[config.mk]
export PLATFORM = ihp-sg13g2
export DESIGN_NAME = top_rx
export DESIGN_NICKNAME = d
export VERILOG_FILES = /design/src/rtl/qam16_pkg.sv /design/src/rtl/qam16_demod.sv /design/src/rtl/top_rx.sv
export SDC_FILE = /design/constraint.sdc
export NUM_CORES = 1
export LEC_CHECK = 0
export BUFFER_PORTS_ARGS = -buffer_cell sg13g2_buf_2
export CORE_MARGIN = 25
export CORE_UTILIZATION = 55
export CTS_CLUSTER_DIAMETER = 150
export CTS_CLUSTER_SIZE = 8
export DETAILED_ROUTE_END_ITERATION = 7
export GPL_TIMING_DRIVEN = 0
export HOLD_SLACK_MARGIN = 0.02
export PLACE_DENSITY = 0.87
export SYNTH_ARGS = -nofsm -noshare
export SYNTH_HDL_FRONTEND = slang
export SYNTH_SLANG_ARGS = --single-unit
[constraint.sdc]
create_clock -name clk -period 2.93 [get_ports clk]
set_input_delay 0.586 -clock clk [delete_from_list [all_inputs] [get_ports clk]]
set_output_delay 0.586 -clock clk [all_outputs]
set_load 0.01 [all_outputs]
[src/rtl/qam16_pkg.sv]
// ============================================================================
// Module      : qam16_pkg
// Description : Shared QAM16 constants, Gray level map and symbol slicer.
// Revision    : 1.0 - initial release
// ============================================================================
`default_nettype none

package qam16_pkg;

    localparam int SPS_DEFAULT = 4;

    typedef logic signed [3:0] sample_t;

    localparam sample_t LVL_M3 = -4'sd3;
    localparam sample_t LVL_M1 = -4'sd1;
    localparam sample_t LVL_P1 = 4'sd1;
    localparam sample_t LVL_P3 = 4'sd3;

    // Gray ordering along each rail: adjacent levels differ in one bit.
    typedef enum logic [1:0] {
        GRAY_M3 = 2'b00,
        GRAY_M1 = 2'b01,
        GRAY_P1 = 2'b11,
        GRAY_P3 = 2'b10
    } gray_sym_t;

    function automatic int acc_width(input int sps);
        return $clog2(3 * sps + 1) + 1;
    endfunction

    function automatic sample_t gray_map(input logic [1:0] bits);
        sample_t lvl;
        lvl = LVL_M3;
        case (bits)
            GRAY_M3: lvl = LVL_M3;
            GRAY_M1: lvl = LVL_M1;
            GRAY_P1: lvl = LVL_P1;
            GRAY_P3: lvl = LVL_P3;
            default: lvl = LVL_M3;
        endcase
        return lvl;
    endfunction

    // Decision thresholds sit midway between the integrated levels (+/-2*SPS and 0).
    function automatic logic [1:0] slice(input int sum, input int sps);
        logic [1:0] bits;
        if (sum >= 2 * sps) begin
            bits = GRAY_P3;
        end else if (sum >= 0) begin
            bits = GRAY_P1;
        end else if (sum >= -2 * sps) begin
            bits = GRAY_M1;
        end else begin
            bits = GRAY_M3;
        end
        return bits;
    endfunction

endpackage

`default_nettype wire

[src/rtl/qam16_demod.sv]
// ============================================================================
// Module      : qam16_demod
// Description : Integrate-and-dump QAM16 demodulator for both rails with slicer.
// Revision    : 1.0 - initial release
// ============================================================================
`default_nettype none

module qam16_demod
    import qam16_pkg::*;
#(
    parameter int SPS = SPS_DEFAULT
) (
    input  logic                       clk,
    input  logic                       reset,
    input  logic [$clog2(SPS)-1:0]     phase,
    input  logic signed [3:0]          i_sample,
    input  logic signed [3:0]          q_sample,
    output logic [3:0]                 og_data
);

    localparam int                  PW         = $clog2(SPS);
    localparam int                  ACC_W      = acc_width(SPS);
    localparam logic [PW-1:0]       PHASE_LAST = PW'(SPS - 1);

    logic [PW-1:0]           r_rx_phase;
    logic signed [ACC_W-1:0] r_acc_i;
    logic signed [ACC_W-1:0] r_acc_q;
    logic [3:0]              r_og_data;

    logic signed [ACC_W-1:0] w_samp_i;
    logic signed [ACC_W-1:0] w_samp_q;
    logic signed [ACC_W-1:0] w_sum_i;
    logic signed [ACC_W-1:0] w_sum_q;
    logic [1:0]              w_slice_i;
    logic [1:0]              w_slice_q;

    assign w_samp_i  = ACC_W'(i_sample);
    assign w_samp_q  = ACC_W'(q_sample);
    assign w_sum_i   = r_acc_i + w_samp_i;
    assign w_sum_q   = r_acc_q + w_samp_q;
    assign w_slice_i = slice(int'(w_sum_i), SPS);
    assign w_slice_q = slice(int'(w_sum_q), SPS);

    // Samples lag the TX phase by one clock, so the delayed phase indexes them.
    always_ff @(posedge clk or posedge reset) begin
        if (reset) begin
            r_rx_phase <= '0;
            r_acc_i    <= '0;
            r_acc_q    <= '0;
            r_og_data  <= '0;
        end else begin
            r_rx_phase <= phase;
            if (r_rx_phase == '0) begin
                r_acc_i <= w_samp_i;
                r_acc_q <= w_samp_q;
            end else begin
                r_acc_i <= w_sum_i;
                r_acc_q <= w_sum_q;
            end
            if (r_rx_phase == PHASE_LAST) begin
                r_og_data <= {w_slice_i, w_slice_q};
            end
        end
    end

    assign og_data = r_og_data;

endmodule

`default_nettype wire

[src/rtl/top_rx.sv]
// ============================================================================
// Module      : top_rx
// Description : QAM16 loopback: symbol counter, Gray mapper, upsampler, demod.
// Revision    : 1.0 - initial release
// ============================================================================
`default_nettype none

module top_rx
    import qam16_pkg::*;
#(
    parameter int SPS = SPS_DEFAULT
) (
    input  logic              clk,
    input  logic              reset,
    output logic [3:0]        counter_v,
    output logic signed [3:0] i_up_v,
    output logic signed [3:0] q_up_v,
    output logic [3:0]        og_data
);

    localparam int            PW         = $clog2(SPS);
    localparam logic [PW-1:0] PHASE_LAST = PW'(SPS - 1);

    logic [PW-1:0] r_phase;
    logic [3:0]    r_counter;
    sample_t       r_i_up;
    sample_t       r_q_up;

    // Holding the mapper output every clock is what performs the rectangular upsampling.
    always_ff @(posedge clk or posedge reset) begin
        if (reset) begin
            r_phase   <= '0;
            r_counter <= '0;
            r_i_up    <= '0;
            r_q_up    <= '0;
        end else begin
            if (r_phase == PHASE_LAST) begin
                r_phase   <= '0;
                r_counter <= r_counter + 4'd1;
            end else begin
                r_phase   <= r_phase + PW'(1);
            end
            r_i_up <= gray_map(r_counter[3:2]);
            r_q_up <= gray_map(r_counter[1:0]);
        end
    end

    qam16_demod #(
        .SPS (SPS)
    ) u_demod (
        .clk      (clk),
        .reset    (reset),
        .phase    (r_phase),
        .i_sample (r_i_up),
        .q_sample (r_q_up),
        .og_data  (og_data)
    );

    assign counter_v = r_counter;
    assign i_up_v    = r_i_up;
    assign q_up_v    = r_q_up;

endmodule

`default_nettype wire

Word level (Yosys, flattened, before mapping). Cells that the tools add are included. W data, S select, Z words.

Register bits after elaboration: 30. Latch bits: 0. Bits in writable memories: 0. Memory bits (read-only): 0. Input port bits: 2. Output and inout bits: 16. Logic and storage cells: 40. Memories: 0.

Add/subtract/negate cells: 4. Multiply operators: 0. Div/mod/pow operators: 0. Magnitude comparators: 6. Equality and inequality tests: 8. Shifts and indexed selects: 0. Mux-type cells: 11. Bitwise operators: 0. Reductions and logical operators: 3.

Operators with widths (number): $pmux W4 S4 (2); $eq A2 B2 Y1 const B (6); $add A5 B4 Y5 (2); $ge A5 B1 Y1 const B (2); $ge A5 B4 Y1 const B (2); $ge A5 B5 Y1 const B (2); $mux W2 (5); $mux W5 (2); $logic_not A2 Y1 (3); $add A4 B1 Y4 const B (1); $eq A2 B1 Y1 const B (2); $add A2 B1 Y2 const B (1); $mux W1 (2).

Longest topological paths before layout. Gate-level depths: netlist (run 1).

Depth after elaboration: 5. Gate-level depth with buffers: 6. Gate-level depth less buffers: 5.

Hierarchy. From an unflattened synthesis (run 1), not the netlist that was laid out.

Cell total of the unflattened synthesis: 144. Area total of the unflattened synthesis: 2523.8 sq um.

By module, submodules not included: qam16_demod (instances 1, cells an instance 113, area each 1789.0 sq um, sequential area each 783.8 sq um); top_rx (instances 1, cells an instance 31, area each 734.8 sq um, sequential area each 538.9 sq um).

Worst setup path after synthesis (run 1). No wires, ideal clock.

Kind: flip-flop to flip-flop. Start: reg, netlist name q_up_v[0]. End: reg u_demod.r_og_data[2] (netlist: u_demod.og_data[2]). Library setup time: 0.130 ns. Data arrival time: 0.973 ns. Required time: 2.800 ns. Path slack: 1.827 ns. Stages on the path, launching flop included: 7. Buffers on the path: 1. Clock period less this slack: 1.103 ns. Cell sequence: dfrbpq_1 -> buf_16 -> a22oi_1 -> o21ai_1 -> a22oi_1 -> xnor2_1 -> o21ai_1.

RTL lines: end signal: assignment (line qam16_demod.sv:61) `r_og_data <= {w_slice_i, w_slice_q};`; end: declaration (line qam16_demod.sv:28) `logic [3:0] r_og_data;`.

==> results of run 1 <==
## metrics by stage
stage | power [mW] | worst slack (ns) | instances
after floorplan | 0.573 | 1.67 | 152
after global placement | 0.584 | 1.46 | 169
after detailed placement | 0.590 | 1.36 | 176
after CTS | 0.691 | 1.46 | 182
after global routing | 0.715 | 1.28 | 182
final | 0.689 | 1.44 | 182
## layout by cell type (no fill, tap or decap), types with 4 or more instances in the layout
cell type        Yosys  routed
sg13g2_dfrbpq_1     27      27
sg13g2_nor2_1       13      13
sg13g2_o21ai_1      13      13
sg13g2_buf_2         0      22
sg13g2_nand2_1      14      14
sg13g2_a21oi_1       4       4
sg13g2_a22oi_1       7       7
sg13g2_xnor2_1      15      15
sg13g2_nand3_1       6       6
sg13g2_buf_1         7      14
sg13g2_nor3_1        4       4
sg13g2_inv_1        12      13
sg13g2_xor2_1        5       5
## final cells by class
type / instances / area share [%]
clock inverters: 1 / 0.193
inverters: 12 / 2.31
tie cells: 1 / 0.257
plain buffers: 8 / 3.40
multi-input cells: 104 / 38.2
clock buffers: 5 / 1.60
flip-flops and latches: 27 / 46.8
repair buffers: 24 / 7.25
## flip-flops by register name, summed over array words and instances (netlist names)
signal / count
r_phase: 2
q_up_v: 3
u_demod.r_rx_phase: 2
u_demod.og_data: 4
counter_v: 4
i_up_v: 2
u_demod.r_acc_q: 5
u_demod.r_acc_i: 5
## worst max-delay path, delay by kind of cell (launching register included)
kind / cells / cell delay (ns)
compound gates: 4 / 0.72
xor+xnor: 1 / 0.12
buf+inv: 2 / 0.26
flops: 1 / 0.26
## metal layers
| layer | share of wire, % | up-vias | global-route usage (%) |
|---|---|---|---|
| Metal1 | - | 594 | - |
| Metal2 | 53 | 511 | 11.3 |
| Metal3 | 43 | 37 | 6.09 |
| Metal4 | 4.0 | 0 | 0 |
| Metal5 | 0 | - | 0 |
## final timing paths
kind / start / to / slack [ns] / cells past startpoint
worst max-delay path: q_up_v[0]$_DFF_PP0_ / u_demod.og_data[2]$_DFFE_PP0P_ / 1.44 / 7
max in group asynchronous: reset / counter_v[2]$_DFFE_PP0P_ / 1.58 / 5
min in group asynchronous: reset / u_demod.r_acc_q[4]$_DFF_PP0_ / 0.79 / 3
worst min-delay path: r_phase[1]$_DFF_PP0_ / u_demod.r_rx_phase[1]$_DFF_PP0_ / 0.24 / 0
worst min register to register: r_phase[1]$_DFF_PP0_ / u_demod.r_rx_phase[1]$_DFF_PP0_ / 0.24 / 0
worst max register to register: q_up_v[0]$_DFF_PP0_ / u_demod.og_data[2]$_DFFE_PP0P_ / 1.44 / 7
## power by group through the flow
stage / logic, mW / clock network (mW) / registers, mW
after CTS: 0.0622 / 0.111 / 0.519
after detailed placement: 0.0619 / 0 / 0.528
final: 0.0624 / 0.107 / 0.519
after floorplan: 0.0467 / 0 / 0.526
after global placement: 0.0569 / 0 / 0.527
after global routing: 0.0705 / 0.125 / 0.520
## cell families (layout without fill, tap and decap cells)
group / after synthesis / count (layout)
compound gates: 31 / 31
xor+xnor: 20 / 20
buf+inv: 20 / 50
flops: 27 / 27
other cells: 1 / 1
simple gates: 53 / 53
==> flow_metrics.tcl, run 1 <==
set metrics [dict create \
    multi_input_comb_area_mm2 0.00108 \
    p_int_mw 0.567 \
    route.detailed.drc 0 \
    antenna_cells 0 \
    worst_hold_slack_ns 0.237 \
    power_frac_clock_pct 15.6 \
    wirelength_metal2_um 2120 \
    postLayoutCellArea_mm2 0.00283 \
    overflow 0 \
    layout-drive-gt1-share_pct 13.7 \
    xor_xnor_share_of_the_synthesized_area_pct 11.3 \
    metal4WireLength_um 161 \
    wire_per_inst_um 22.0 \
    synthesized_area_mm2 0.00257 \
    powerDensity_mw_per_mm2 244 \
    synth_simple_gate_area_share_pct 18.0 \
    grt_max_degree 9 \
    post-synth-top-area-fraction_pct 51.5 \
    max-cap-violations 0 \
    synth.top_cells.by_area "sg13g2_dfrbpq_1 (51%), sg13g2_xnor2_1 (8.5%), sg13g2_o21ai_1 (4.6%)" \
    combinational_family_with_the_most_area_after_synthesis "simple AND/OR/NAND/NOR gates" \
    die_area_mm2 0.0140 \
    grt_antenna_before_repair 0 \
    rows 17 \
    cp_data_required_time_ns 3.01 \
    die_w_um 118 \
    post_cts.repair.setup_buffers 0 \
    global_route_wire_length_before_repair_um 6730 \
    timing_hold_violations_final 0 \
    final-max-slew-violation-count 0 \
    n_fill_cell 216 \
    worst-setup-path-type "reg2reg" \
    clock_latency_of_the_later_clocked_register_in_the_worst_skew_pair_ns 0.20 \
    dr.first_iter.drc_count 80 \
    power.share.switching_pct 17.7 \
    crit_path_cell_trace "buf_16, buf_1, a22oi_1, o21ai_1, a22oi_1, xnor2_1, o21ai_1" \
    max-slew-margin-rel_pct 87.1 \
    rsz_0062_raised_after_global_routing "no" \
    endpoint_kind "flip-flop" \
    ioPinCount 18 \
    status "finished clean" \
    detail-route-antenna-nets 0 \
    dp_hpwl_um 3100 \
    synth_top_cells_by_count "sg13g2_dfrbpq_1 (27), sg13g2_xnor2_1 (15), sg13g2_nand2_1 (14)" \
    vias_per_cell 6.27 \
    metal3WireLength_um 1720 \
    fanout_violations 0 \
    vdd.ir_drop.worst_uv 1640 \
    synth-seq-cells 27 \
    fp.dieH_um 118 \
    tritoncts "built" \
    area_taken_by_flip_flops_and_latches_mm2 0.00132 \
    clockBufferDepth 2 \
    syn_nets 154 \
    clk_root_buffer_cell "sg13g2_buf_2" \
    syn_inst 152 \
    netlist-cell-type-count 25 \
    synth_flop_cell "sg13g2_dfrbpq_1" \
    well_tap_count 0 \
    track_usage_pct 4.18 \
    power_share_of_the_sequential_group_pct 75.4 \
    tritoncts.num_buffers 5 \
    avgSynthCellArea_um2 16.9 \
    io_port_bufs 17 \
    number_of_h_tree_branching_levels 2 \
    fmax_mhz 673 \
    vias_in_the_first_global_route 1128 \
    min-delay-path-class "reg2reg" \
    switching_power_mw 0.122 \
    arrival_ns 1.56 \
    core-area_mm2 0.00435 \
    synth.yosys.seq_area_share_pct 51.5 \
    post_cts_hold_buffer_count 0 \
    crit_path_start_kind "flip-flop" \
    routabilityCongestion 0.508 \
    final_core_utilization_pct 65.0 \
    finalWirelength_um 4010 \
    max_stage_delay_ns 0.31 \
    crit_path_top_delay_cell "sg13g2_o21ai_1" \
    start_util_pct 59.1 \
    worst_setup_hold_path_clk_slew_ns 0.08 \
    setup_viol 0 \
    flow.area_growth_from_synthesis_pct 9.95 \
    min_period_over_period_pct 50.7 \
    placed_area_mm2 0.00278 \
    cts.sinks 27 \
    design.final.nets 185 \
    tmin_final_ns 1.49 \
    post_synth_mux_area_share_pct 0 \
    via_count 1142 \
    netlist.top_cell.by_area "sg13g2_dfrbpq_1" \
    power.leakage_nw 111 \
    combinationalPowerShare_pct 9.1 \
    fin_worst_skew_ns 0.00609 \
    drtPass1Iterations 4 \
    slew_of_the_pin_with_the_lowest_slew_margin_ns 0.322 \
    synth-compound-area-share_pct 12.7 \
    timing.critical_path.fanout_max 8 \
    synth_most_common_cell "sg13g2_dfrbpq_1" \
    setup_total_negative_slack_ns 0 \
    yosysWarnings 1 \
    post_cts_resized 0 \
]
Note: power is estimated with default switching activity, not from simulation.
==> run 2, diff against run 1 <==
- clock period: 2.93 -> 1.45 ns (I/O delays scaled with it)
==> flow_metrics.tcl, run 2 (synthesized netlist as in run 1, its figures left out) <==
set metrics [dict create \
    status "finished clean" \
    tritoncts.num_buffers 5 \
    max-slew-margin-rel_pct 90.9 \
    finalWirelength_um 4160 \
    max-cap-violations 0 \
    flow.area_growth_from_synthesis_pct 11.5 \
    clk_root_buffer_cell "sg13g2_buf_2" \
    min-delay-path-class "reg2reg" \
    min_period_over_period_pct 88.9 \
    placed_cells 176 \
    max_stage_delay_ns 0.25 \
    drtPass1Iterations 4 \
    cp_data_required_time_ns 1.52 \
    via_count 1160 \
    cts.sinks 27 \
    grt_max_degree 9 \
    layout.cells.most_common_list "sg13g2_dfrbpq_1 (27), sg13g2_buf_2 (24), sg13g2_buf_1 (17)" \
    worst_setup_hold_path_clk_slew_ns 0.07 \
    powerDensity_mw_per_mm2 491 \
    clockBufferDepth 2 \
    layout-drive-gt1-share_pct 14.4 \
    core-area_mm2 0.00435 \
    layout_commonest_cell "sg13g2_dfrbpq_1" \
    well_tap_count 0 \
    crit_path_start_kind "flip-flop" \
    crit_path_top_delay_cell "sg13g2_dfrbpq_1" \
    dr.first_iter.drc_count 88 \
    rsz_0062_raised_after_global_routing "no" \
    global_route_wire_length_before_repair_um 6880 \
    setup_total_negative_slack_ns 0 \
    die_w_um 118 \
    vias_in_the_first_global_route 1147 \
    endpoint_kind "flip-flop" \
    die_area_mm2 0.0140 \
    crit_path_cell_trace "buf_16, buf_2, a22oi_1, o21ai_1, buf_2, a22oi_1, xnor2_1, o21ai_1" \
    fanout_violations 0 \
    routabilityCongestion 0.508 \
    dp_hpwl_um 3100 \
    rows 17 \
    io_port_bufs 17 \
    timing.critical_path.fanout_max 8 \
    buf_inv_stages_crit_path 3 \
    wire_per_inst_um 22.2 \
    final-max-slew-violation-count 0 \
    tmin_final_ns 1.29 \
    worst-setup-path-type "reg2reg" \
    post_cts_hold_buffer_count 0 \
    tritoncts "built" \
    cp_top_family "compound AO/OA/AOI/OAI gates" \
    number_of_h_tree_branching_levels 2 \
    arrival_ns 1.36 \
    vdd.ir_drop.worst_uv 3390 \
    totalPowerFinal_mw 1.41 \
    antenna_cells 0 \
    layout_top_registers "u_demod.r_acc_i: 5 flops, u_demod.r_acc_q: 5 flops" \
    slew_of_the_pin_with_the_lowest_slew_margin_ns 0.229 \
    overflow 0 \
    design.final.nets 190 \
    vias_per_cell 6.20 \
    detail-route-antenna-nets 0 \
    clock_latency_of_the_later_clocked_register_in_the_worst_skew_pair_ns 0.20 \
    route.detailed.drc 0 \
    fin_worst_skew_ns 0.00590 \
    fp.dieH_um 118 \
    fin_cells 187 \
    fmax_mhz 776 \
    power.leakage_nw 109 \
    ioPinCount 18 \
    start_util_pct 59.1 \
    setup_viol 0 \
    grt_antenna_before_repair 0 \
    timing_hold_violations_final 0 \
    track_usage_pct 4.27 \
]
==> run 2: report_power, final <==
group          internal, mW  total [mW]  switching, mW
clock                0.0716       0.215          0.143
combinational        0.0610       0.140         0.0795
sequential             1.02        1.05         0.0302
total                  1.15        1.41          0.253
==> run 2: final timing paths <==
| kind | to | slack, ns | cells after the start | start |
|---|---|---|---|---|
| setup reg to reg | u_demod.og_data[2]$_DFFE_PP0P_ | 0.16 | 8 | q_up_v[0]$_DFF_PP0_ |
| max in group asynchronous | counter_v[2]$_DFFE_PP0P_ | 0.40 | 5 | reset |
| hold / removal | u_demod.r_rx_phase[1]$_DFF_PP0_ | 0.24 | 0 | r_phase[1]$_DFF_PP0_ |
| hold reg to reg | u_demod.r_rx_phase[1]$_DFF_PP0_ | 0.24 | 0 | r_phase[1]$_DFF_PP0_ |
| setup / recovery | u_demod.og_data[2]$_DFFE_PP0P_ | 0.16 | 8 | q_up_v[0]$_DFF_PP0_ |
| min in group asynchronous | u_demod.r_acc_q[4]$_DFF_PP0_ | 0.50 | 3 | reset |
==> run 2: cell type report <==
type / count / area (um2)
fill: 210 / 1480
sequential: 27 / 1320
multi-input combinational: 104 / 1080
timing repair buffer: 29 / 245
buffer: 8 / 96.2
inverter: 12 / 65.3
clock buffer: 5 / 45.4
tie: 1 / 7.26
clock inverter: 1 / 5.44
==> run 2: per-stage QoR <==
step	worst slack (ns)	hold slack, ns	instance area [um2]	util, %
3_3_place_gp	0.272	0.216	2730	62.7
2_1_floorplan	0.347	0.209	2570	-
5_1_grt	0.0422	0.252	2870	65.9
3_5_place_dp	0.00140	0.221	2780	63.8
6_report	0.161	0.239	2870	65.9
4_1_cts	0.115	0.240	2850	65.5
==> run 2: worst register-to-register path, stage by stage, from the launching register on <==
cell and delay [ns]:
sg13g2_dfrbpq_1 0.25, sg13g2_buf_16 0.10, sg13g2_buf_2 0.12, sg13g2_a22oi_1 0.14, sg13g2_o21ai_1 0.13, sg13g2_buf_2 0.12, sg13g2_a22oi_1 0.10, sg13g2_xnor2_1 0.12
sg13g2_o21ai_1 0.08
==> run 2: timing repair <==
| item | 4_1_cts | 5_1_grt |
|---|---|---|
| pin swaps | 1 | 1 |
| endpoints found under the setup margin | 1 | 5 |
| setup buffers | 3 | 2 |
| resized for setup | 0 | 1 |
==> run 2: metal layers <==
metal   up-vias  GRT usage [%]  part of all wire (%)  routed length (um)
Metal3       35           6.14                    41                1720
Metal2      520           11.5                    54                2250
Metal4        2          0.100                   4.3                 178
Metal1      603              -                     -                   -
Metal5        -              0                  0.14                   6
==> run 3, diff against run 2 <==
- SYNTH_HIERARCHICAL: unset -> 1
==> flow_metrics.tcl, run 3 <==
set metrics [dict create \
    dp_hpwl_um 3040 \
    min_period_over_period_pct 92.5 \
    synth.top_cells.by_area "sg13g2_dfrbpq_1 (52%), sg13g2_xnor2_1 (9.2%), sg13g2_nand2_1 (4.9%)" \
    drtPass1Iterations 4 \
    layout.cells.most_common_list "sg13g2_dfrbpq_1 (27), sg13g2_buf_2 (24), sg13g2_nand2_1 (17)" \
    fp.dieH_um 118 \
    powerDensity_mw_per_mm2 503 \
    synth.yosys.seq_area_share_pct 52.4 \
    route.detailed.drc 0 \
    power.leakage_nw 109 \
    fanout_violations 0 \
    power.share.switching_pct 16.8 \
    setup_total_negative_slack_ns 0 \
    endpoint_kind "flip-flop" \
    fmax_mhz 745 \
    finalWirelength_um 3990 \
    tmin_final_ns 1.34 \
    routabilityCongestion 0.489 \
    wire_per_inst_um 22.7 \
    synth_flop_cell "sg13g2_dfrbpq_1" \
    power_share_of_the_sequential_group_pct 75.4 \
    synth_most_common_cell "sg13g2_dfrbpq_1" \
    combinationalPowerShare_pct 9.3 \
    synth-seq-cells 27 \
    clock_latency_of_the_later_clocked_register_in_the_worst_skew_pair_ns 0.20 \
    antenna_cells 0 \
    crit_path_start_kind "flip-flop" \
    vias_per_cell 5.98 \
    setup_viol 0 \
    max-cap-violations 0 \
    synthesized_area_mm2 0.00252 \
    global_route_wire_length_before_repair_um 6470 \
    yosysWarnings 4 \
    grt_antenna_before_repair 0 \
    vias_in_the_first_global_route 1005 \
    vdd.ir_drop.worst_uv 4420 \
    ioPinCount 18 \
    grt_max_degree 9 \
    area_taken_by_flip_flops_and_latches_mm2 0.00132 \
    layout-drive-gt1-share_pct 15.9 \
    rows 17 \
    avgSynthCellArea_um2 17.5 \
    arrival_ns 1.40 \
    post-synth-top-area-fraction_pct 52.4 \
    cp_data_required_time_ns 1.51 \
    timing.critical_path.fanout_max 8 \
    tritoncts "built" \
    overflow 0 \
    layout_top_registers "u_demod/r_acc_i: 5 flops, u_demod/r_acc_q: 5 flops" \
    synth_top_cells_by_count "sg13g2_dfrbpq_1 (27), sg13g2_nand2_1 (17), sg13g2_xnor2_1 (16)" \
    via_count 1053 \
    fin_worst_skew_ns 0.00735 \
    status "finished clean" \
    track_usage_pct 4.16 \
    syn_inst 144 \
    slew_of_the_pin_with_the_lowest_slew_margin_ns 0.233 \
    dr.first_iter.drc_count 63 \
    start_util_pct 58.4 \
    design.final.nets 179 \
    io_port_bufs 17 \
    clockBufferDepth 2 \
    min-delay-path-class "reg2reg" \
    fin_cells 176 \
    multi_input_comb_area_mm2 0.00108 \
    core-area_mm2 0.00432 \
    flow.area_growth_from_synthesis_pct 10.8 \
    number_of_h_tree_branching_levels 2 \
    final-max-slew-violation-count 0 \
    tritoncts.num_buffers 5 \
    placed_cells 169 \
    post_cts_hold_buffer_count 0 \
    worst_hold_slack_ns 0.268 \
    worst-setup-path-type "reg2reg" \
    well_tap_count 0 \
    netlist.top_cell.by_area "sg13g2_dfrbpq_1" \
    netlist-cell-type-count 29 \
    power_frac_clock_pct 15.3 \
    die_area_mm2 0.0139 \
    switching_power_mw 0.236 \
    worst-r2r-setup-slack_ns 0.11 \
    timing_hold_violations_final 0 \
    detail-route-antenna-nets 0 \
    final_core_utilization_pct 64.7 \
    syn_nets 146 \
    p_int_mw 1.17 \
    layout_commonest_cell "sg13g2_dfrbpq_1" \
    n_fill_cell 218 \
    rsz_0062_raised_after_global_routing "no" \
    die_w_um 118 \
    max-slew-margin-rel_pct 90.7 \
    cts.sinks 27 \
    clk_root_buffer_cell "sg13g2_buf_2" \
    worst_setup_hold_path_clk_slew_ns 0.07 \
]
-- run 3: cell count changes after synthesis, moves of 2 or more --
| cell | change |
|---|---|
| sg13g2_a21oi_1 | +3 |
| sg13g2_a22oi_1 | -6 |
| sg13g2_buf_1 | -2 |
| sg13g2_inv_1 | -3 |
| sg13g2_mux2_1 | +3 |
| sg13g2_nand2_1 | +3 |
| sg13g2_nand3b_1 | +2 |
| sg13g2_nor2_1 | -5 |
| sg13g2_nor4_1 | -3 |
| sg13g2_o21ai_1 | -4 |
| sg13g2_or2_1 | +2 |
| sg13g2_or4_1 | -2 |
-- run 3: logic make-up (layout without fill, tap and decap cells) --
family	count (synthesis)	count (layout)	synth area share, %
other	1	1	0.288
and+or+nand+nor	51	51	17.5
AOI/OAI and AO/OA	23	23	9.49
xor gates and xnor gates	22	22	12.7
buffers and inverters	16	48	4.67
muxes	4	4	2.95
DFF	27	27	52.4
-- run 3: power groups by stage --
stage	sequential, mW	clock [mW]	combinational [mW]
6_report	1.06	0.214	0.131
5_1_grt	1.06	0.256	0.147
4_1_cts	1.06	0.228	0.131
3_5_place_dp	1.08	0	0.129
3_3_place_gp	1.08	0	0.119
2_1_floorplan	1.07	0	0.0999
-- run 3: repair_timing --
item	CTS	global route
resized for setup	0	1
pin swaps	1	0
setup endpoints to repair	1	2
setup buffers	1	0
-- run 3: path summary, 6_finish.rpt --
| kind | start | endpoint | cells after the start |
|---|---|---|---|
| setup / recovery | q_up_v[0]$_DFF_PP0_ | u_demod/r_acc_q[4]$_DFF_PP0_ | 7 |
| max in group asynchronous | reset | u_demod/r_acc_i[2]$_DFF_PP0_ | 4 |
| hold reg to reg | r_phase[1]$_DFF_PP0_ | u_demod/r_rx_phase[1]$_DFF_PP0_ | 0 |
| setup reg to reg | q_up_v[0]$_DFF_PP0_ | u_demod/r_acc_q[4]$_DFF_PP0_ | 7 |
| hold / removal | r_phase[1]$_DFF_PP0_ | u_demod/r_rx_phase[1]$_DFF_PP0_ | 0 |
| min in group asynchronous | reset | u_demod/r_rx_phase[1]$_DFF_PP0_ | 2 |
-- run 3: through the flow --
stage	total power [mW]	area (um2)	setup WS [ns]
final	1.41	2800	0.109
after global routing	1.46	2800	0.0167
after CTS	1.42	2790	0.102
after detailed placement	1.21	2740	0.000400
after global placement	1.19	2680	0.148
after floorplan	1.17	2520	0.228
-- run 3: critical path, stage by stage (launching register included) --
cell and delay [ns]:
sg13g2_dfrbpq_1 0.21, sg13g2_buf_1 0.15, sg13g2_a21o_1 0.14, sg13g2_a221oi_1 0.17
sg13g2_or2_1 0.14, sg13g2_buf_8 0.08, sg13g2_mux2_2 0.18, sg13g2_a221oi_1 0.13
-- run 3: area by class of cell --
cell class | count | area share [%]
Multi-Input combinational cell | 100 | 38.5
Buffer | 7 | 2.53
Clock inverter | 1 | 0.195
Tie cell | 1 | 0.260
Inverter | 9 | 1.75
Sequential cell | 27 | 47.3
Clock buffer | 5 | 1.62
Timing Repair Buffer | 26 | 7.85
-- run 3: per-layer routing --
metal   wire (um)  GRT usage (%)
Metal2       2320           11.6
Metal3       1540           5.76
Metal4        125              0
Metal5          0              0
